--- config.mk ---
export PLATFORM = asap7
export DESIGN_NAME = cdb_arbiter
export DESIGN_NICKNAME = d
export VERILOG_FILES = /design/src/rtl/cdb_arbiter.sv
export SDC_FILE = /design/constraint.sdc
export NUM_CORES = 1
export LEC_CHECK = 0
export BUFFER_PORTS_ARGS = -buffer_cell BUFx4_ASAP7_75t_R
export CAP_MARGIN = 10
export CORE_AREA = 2 2 14.5 14.7
export CORNER = BC
export DETAILED_ROUTE_END_ITERATION = 8
export DIE_AREA = 0 0 16.5 16.7
export PLACE_DENSITY_LB_ADDON = 0.05
export SLEW_MARGIN = 10
export SYNTH_ARGS = -nofsm -noshare
export SYNTH_HDL_FRONTEND = slang
export SYNTH_SLANG_ARGS = --single-unit
--- constraint.sdc ---
# times in ps, capacitances in fF
create_clock -name clk -period 190 [get_ports clk]
set_input_delay 19 -clock clk [delete_from_list [all_inputs] [get_ports clk]]
set_output_delay 19 -clock clk [all_outputs]
set_load 5 [all_outputs]
--- src/rtl/cdb_arbiter.sv ---
// cdb_arbiter
//   Round-robin arbiter between the execution units' result requests and the
//   common data bus. Each cycle at most one requesting EXU is accepted. Its
//   result appears on the registered CDB outputs for exactly one cycle.
//
// Ports
//   clk          clock, all state updates on the rising edge
//   rst          synchronous reset, active-high
//   flush        discard this cycle's grant and suppress the next broadcast
//   exu_req      per-EXU result request
//   exu_rdy      per-EXU accept, combinational, one-hot or zero
//   exu_tag      per-EXU tag,       slice i = [i*TAG_W     +: TAG_W]
//   exu_wdata    per-EXU data,      slice i = [i*32        +: 32]
//   exu_inst_id  per-EXU ROB index, slice i = [i*ROB_PTR_W +: ROB_PTR_W]
//   cdb_wr       broadcast valid
//   cdb_tag      broadcast tag
//   cdb_wdata    broadcast data
//   cdb_inst_id  broadcast ROB index
module cdb_arbiter #(
  parameter int N_EXU     = 4,
  parameter int TAG_W     = 4,
  parameter int ROB_DEPTH = 16,
  parameter int ROB_PTR_W = $clog2(ROB_DEPTH)
) (
  input  logic                       clk,
  input  logic                       rst,
  input  logic                       flush,
  input  logic [N_EXU-1:0]           exu_req,
  output logic [N_EXU-1:0]           exu_rdy,
  input  logic [N_EXU*TAG_W-1:0]     exu_tag,
  input  logic [N_EXU*32-1:0]        exu_wdata,
  input  logic [N_EXU*ROB_PTR_W-1:0] exu_inst_id,
  output logic                       cdb_wr,
  output logic [TAG_W-1:0]           cdb_tag,
  output logic [31:0]                cdb_wdata,
  output logic [ROB_PTR_W-1:0]       cdb_inst_id
);

  localparam int PTR_W = (N_EXU > 1) ? $clog2(N_EXU) : 1;
  localparam logic [PTR_W-1:0] LAST_IDX = PTR_W'(N_EXU - 1);

  logic [PTR_W-1:0]     ptr;

  logic                 hi_vld_p0;
  logic [PTR_W-1:0]     hi_idx_p0;
  logic                 lo_vld_p0;
  logic [PTR_W-1:0]     lo_idx_p0;
  logic                 vld_p0;
  logic [PTR_W-1:0]     grant_idx_p0;
  logic [PTR_W-1:0]     ptr_nxt_p0;
  logic [TAG_W-1:0]     tag_p0;
  logic [31:0]          wdata_p0;
  logic [ROB_PTR_W-1:0] inst_id_p0;

  logic                 vld_p1;
  logic [TAG_W-1:0]     tag_p1;
  logic [31:0]          wdata_p1;
  logic [ROB_PTR_W-1:0] inst_id_p1;

  // ---- Stage p0: round-robin grant and winner payload select ----
  // The rotating search is split into two fixed-priority searches: the lowest
  // requester at or above ptr wins; otherwise the lowest requester below ptr
  // wins. Scanning downwards leaves the lowest match in each half.
  always_comb begin
    hi_vld_p0 = 1'b0;
    hi_idx_p0 = '0;
    lo_vld_p0 = 1'b0;
    lo_idx_p0 = '0;
    for (int i = N_EXU - 1; i >= 0; i--) begin
      if (exu_req[i]) begin
        if (PTR_W'(i) >= ptr) begin
          hi_vld_p0 = 1'b1;
          hi_idx_p0 = PTR_W'(i);
        end else begin
          lo_vld_p0 = 1'b1;
          lo_idx_p0 = PTR_W'(i);
        end
      end
    end
  end

  // Grant depends only on requests, ptr, flush and rst, never on payload.
  assign vld_p0       = (hi_vld_p0 | lo_vld_p0) & ~flush & ~rst;
  assign grant_idx_p0 = hi_vld_p0 ? hi_idx_p0 : lo_idx_p0;

  // Explicit wrap so a non-power-of-two N_EXU never lands on an unused index.
  assign ptr_nxt_p0 = (grant_idx_p0 == LAST_IDX) ? '0 : grant_idx_p0 + 1'b1;

  always_comb begin
    exu_rdy    = '0;
    tag_p0     = '0;
    wdata_p0   = '0;
    inst_id_p0 = '0;
    for (int i = 0; i < N_EXU; i++) begin
      if (grant_idx_p0 == PTR_W'(i)) begin
        exu_rdy[i] = vld_p0;
        tag_p0     = exu_tag[i*TAG_W +: TAG_W];
        wdata_p0   = exu_wdata[i*32 +: 32];
        inst_id_p0 = exu_inst_id[i*ROB_PTR_W +: ROB_PTR_W];
      end
    end
  end

  // ---- Stage p1: registered CDB broadcast ----
  // Payload holds when nothing is broadcast; consumers qualify with cdb_wr.
  always_ff @(posedge clk) begin
    if (rst) begin
      ptr        <= '0;
      vld_p1     <= 1'b0;
      tag_p1     <= '0;
      wdata_p1   <= '0;
      inst_id_p1 <= '0;
    end else begin
      vld_p1 <= vld_p0;
      if (vld_p0) begin
        ptr        <= ptr_nxt_p0;
        tag_p1     <= tag_p0;
        wdata_p1   <= wdata_p0;
        inst_id_p1 <= inst_id_p0;
      end
    end
  end

  assign cdb_wr      = vld_p1;
  assign cdb_tag     = tag_p1;
  assign cdb_wdata   = wdata_p1;
  assign cdb_inst_id = inst_id_p1;

endmodule

== Word level (Yosys, flattened, before mapping) ==
Index checks and enable logic that the tools add are counted.

* $add $sub $neg: 1
* $lt $le $gt $ge: 3
* Equality and inequality tests: 3
* Muxes and demuxes: 44
* Bitwise gates (word level): 5
* Reductions and logical operators: 1

{| class="wikitable"
|+ Operators by type and width
! kind !! number
|-
| $mux 32 || 4
|-
| $mux 4 || 8
|-
| $mux 2 || 15
|-
| $mux 1 || 17
|-
| $eq 2x2->1 const B || 2
|-
| $ge 1x2->1 const A || 2
|-
| $add 2x1->2 const B || 1
|-
| $and 1x1->1 || 2
|-
| $eq 2x1->1 const B || 1
|-
| $ge 2x2->1 const A || 1
|-
| $logic_not 2->1 || 1
|-
| $not 1->1 || 2
|-
| $or 1x1->1 || 1
|}

* Register bits after elaboration: 43
* Input bits: 167
* Output and inout bits: 45
* Logic and storage cells: 62

== Depth between registers and ports, before layout ==
* Depth after elaboration: 13
* Gate-level depth with buffers: 8
* Gate-level depth less buffers: 5

== Least setup slack after synthesis ==
No wires, ideal clock.

* Path type: register -> output
* Start point: reg ptr[1]
* End point: out exu_rdy[0]
* Data arrival time: 189.7 ps
* Required time: 171.0 ps
* Path slack: -18.7 ps
* Stages on the path, launching flop included: 7
* Path buffers: 1
* Path through: DFFHQNx1 INVx1 AOI221x1 BUFx2 OA21x2 OR3x1 INVx1

* Cells in the longest elaborated chain, start to end: 11
* Elaborated cells between the ends (all ways): 33
* Classes of those cells: order compare: 3; mux: 26; bitwise: 3; reduce/logical: 1

{| class="wikitable"
|+ RTL lines
! item !! RTL line !! source
|-
| from (decl) || 42 || <nowiki>logic [PTR_W-1:0] ptr;</nowiki>
|-
| from (signal assigned) || 116 || <nowiki>ptr <= ptr_nxt_p0;</nowiki>
|-
| $ge 2x2->1 || 71 || <nowiki>if (PTR_W'(i) >= ptr) begin</nowiki>
|-
| $mux 1 || 71 ||
|-
| $mux 1 || 70 || <nowiki>if (exu_req[i]) begin</nowiki>
|-
| $mux 1 || 71 ||
|-
| $mux 1 || 70 ||
|-
| $mux 1 || 71 ||
|-
| $mux 1 || 70 ||
|-
| $or 1x1->1 || 83 || <nowiki>assign vld_p0 = (hi_vld_p0 | lo_vld_p0) & ~flush & ~rst;</nowiki>
|-
| $and 1x1->1 (2 in a row) || 83 ||
|-
| $mux 1 (*) || 95 || <nowiki>if (grant_idx_p0 == PTR_W'(i)) begin</nowiki>
|-
| to (decl) || 29 || <nowiki>output logic [N_EXU-1:0] exu_rdy,</nowiki>
|}

Every way passes the cells marked *; elsewhere a longest branch is shown, timed or not.

== Worst setup path after layout ==
Ends and elaborated chain as after synthesis.

==> results.py <==
metrics = {
    "die": {
        "io_pins": 212,
        "die_h_um": 16.7,
        "die_w_um": 16.5,
        "fp.dieArea_um2": 276,
        "initial_core_util_pct": 32.6,
        "num_rows": 46,
        "fp.coreArea_um2": 154,
    },
    "timing": {
        "hold_viol_final": 0,
        "drv_slew": 0,
        "tightestPinTransition_ps": 58.7,
        "fin_tns_setup_ps": -1246,
        "finalCriticalPeriod_ps": 229,
        "setup_viol": 44,
        "rsz0062_at_grt": "yes",
        "slew_headroom_pct": 81.6,
        "fmax_mhz": 4370,
        "fin_crit_sh_pct": 120,
        "worst_slack_ps": -38.6,
        "skew_ps": 2.99,
    },
    "status": {
        "violations": "negative setup slack",
        "outcome": "finished, violations left",
    },
    "route": {
        "drc": 0,
        "viasPerCell": 7.78,
        "drtAntennaViolNets": 0,
        "dr.pass1.iters": 4,
        "wl_m2_um": 723,
        "num_vias": 5685,
        "wl_m3_um": 913,
        "wl_per_cell_um": 2.90,
        "routed_wl_um": 2120,
        "drtIter0Drc": 215,
        "dr_wl_m4_um": 290,
    },
    "global_routing": {
        "grt_remaining_overflow": 0,
        "grt_pass1_wl_um": 3050,
        "grt_pass1_vias": 5280,
        "grt_max_degree": 59,
        "grt_use_total_pct": 8.87,
    },
    "yosys": {
        "synth.distinct_cells": 19,
        "synth-seq-cells": 43,
        "syn_area_per_cell_um2": 0.120,
        "ys_warn_count": 1,
        "ys_seq_area_share_pct": 25.0,
        "netlist_area_um2": 50.2,
        "synthesis.nets": 586,
        "syn_inst": 419,
    },
    "clock_network": {
        "cts_made_buffers": 5,
        "cts_tree": "done",
        "cts-root-buf": "BUFx4",
        "clk_latency_ps": 44,
        "htree_levels": 2,
        "cts_sinks": 43,
        "cts_buffer_depth": 2,
        "clkSlewWorstSetupHoldPaths_ps": 22,
    },
    "cells_and_area": {
        "antenna_cells": 0,
        "syn_to_final_growth_pct": 56.7,
        "final_nets": 805,
        "final_layout_size_suffix_gt1_share_pct": 70.4,
        "design_area_um2": 78.7,
    },
    "power_and_ir_drop": {
        "design_power_total_mw": 1.59,
        "leakage_nw": 53.1,
        "ir_drop_mv": 4.63,
        "power_density_nw_per_um2": 20200,
    },
    "critical_path": {
        "cp_data_required_time_ps": 171,
        "worst_setup_path_end_kind": "output port",
        "critical_path_class": "reg2out",
        "worstPathArrival_ps": 210,
        "crit_path_max_fanout": 4,
        "cp-start-kind": "register",
    },
    "placement": {
        "gp_congestion": 0.546,
        "dpl-instance-area_um2": 74.9,
        "port_buffers": 211,
        "hpwl_um": 1530,
        "preCtsSetupSlack_ps": -12.3,
    },
    "hold_path": {
        "hold_class": "in2reg",
    },
    "run": {
        "cap_violations": 0,
    },
}
==> cells by family after synthesis <==
| kind of cell | share of synthesized area (%) |
|---|---|
| AOI/OAI and AO/OA | 59.3 |
| xor gates and xnor gates | 0.319 |
| buffers and inverters | 13.2 |
| DFF | 25.0 |
| and+or+nand+nor | 2.29 |
==> state kept, by name, summed over array words and instances (netlist names) <==
register	count
cdb_wr	1
cdb_tag	4
ptr	2
cdb_wdata	32
cdb_inst_id	4
==> final timing paths <==
path	startpoint	to	slack [ps]	cells past startpoint
worst max-delay path	ptr[1]	exu_rdy[0]	-39	7
worst max register to register	ptr[1]	cdb_tag[2]	-31	9
worst min-delay path	exu_wdata[13]	cdb_wdata[13]	6	3
worst min register to register	cdb_tag[3]	cdb_tag[3]	48	2
==> metrics by stage <==
| stage | instances | util (%) | hold WS, ps |
|---|---|---|---|
| 2_1_floorplan | 419 | - | 26.0 |
| 3_3_place_gp | 702 | 48.5 | 45.1 |
| 3_5_place_dp | 702 | 48.5 | 45.2 |
| 4_1_cts | 724 | 50.3 | 5.23 |
| 5_1_grt | 731 | 51.0 | 4.03 |
| 6_report | 731 | 51.0 | 5.84 |
==> cell usage after synthesis <==
library cell / count / share of area [%]
AOI221x1: 3 / 1.2
OR3x1: 2 / 0.35
INVx1: 49 / 4.3
AO21x1: 42 / 7.3
AO221x1: 42 / 12
NOR2x1: 3 / 0.52
BUFx2: 53 / 7.7
XNOR2x2: 1 / 0.32
AND3x1: 4 / 0.70
AO22x1: 2 / 0.52
BUFx3: 7 / 1.2
OA21x2: 2 / 0.41
OA211x2: 160 / 37
OAI21x1: 2 / 0.46
NAND2x1: 1 / 0.17
AND2x2: 1 / 0.17
DFFHQNx1: 43 / 25
OR2x2: 1 / 0.17
OR4x1: 1 / 0.20
==> repair_timing <==
item	CTS	global route
setup buffers	10	4
endpoints found under the setup margin	44	45
pin swaps	5	7
hold endpoints to repair	1	0
gates resized for setup	18	12
gates cloned	3	4
hold buffers	1	0
==> placed cells by master, fill, tap and decap left out, drive strengths merged, types with 3 or more instances in the layout <==
cell type  count
NOR2           3
AO21          42
OA211        160
AND3           4
INV           50
DFFHQN        43
AO221         42
AOI221         3
BUF          279
==> power breakdown <==
group | total [mW] | switching [mW] | leakage, nW | internal [mW]
clock | 0.241 | 0.126 | 0.745 | 0.114
sequential | 0.445 | 0.0185 | 7.04 | 0.427
combinational | 0.907 | 0.399 | 45.3 | 0.508
==> worst max-delay path, stage by stage, from the launching register on <==
cell and delay (ps):
DFFHQNx2 51, BUFx6f 16, AOI221x1 13, BUFx3 19, OA21x2 20, OR3x1 23
INVx2 7, BUFx6f 13
==> layer usage <==
| metal | track usage (%) | vias up |
|---|---|---|
| M7 | 0 | - |
| M6 | 0 | 0 |
| M5 | 5.26 | 2 |
| M4 | 4.54 | 141 |
| M3 | 16.0 | 473 |
| M2 | 18.0 | 2971 |
| M1 | - | 2098 |
==> final cells by class <==
class / count / area [um2]
fillers: 860 / 75.5
multi-input cells: 267 / 31.1
repair buffers: 272 / 29.2
flip-flops and latches: 43 / 12.6
well taps: 92 / 2.68
inverters: 49 / 2.17
clock buffers: 7 / 0.860
clock inverters: 1 / 0.0729
Note: power is estimated with default switching activity, not from simulation.
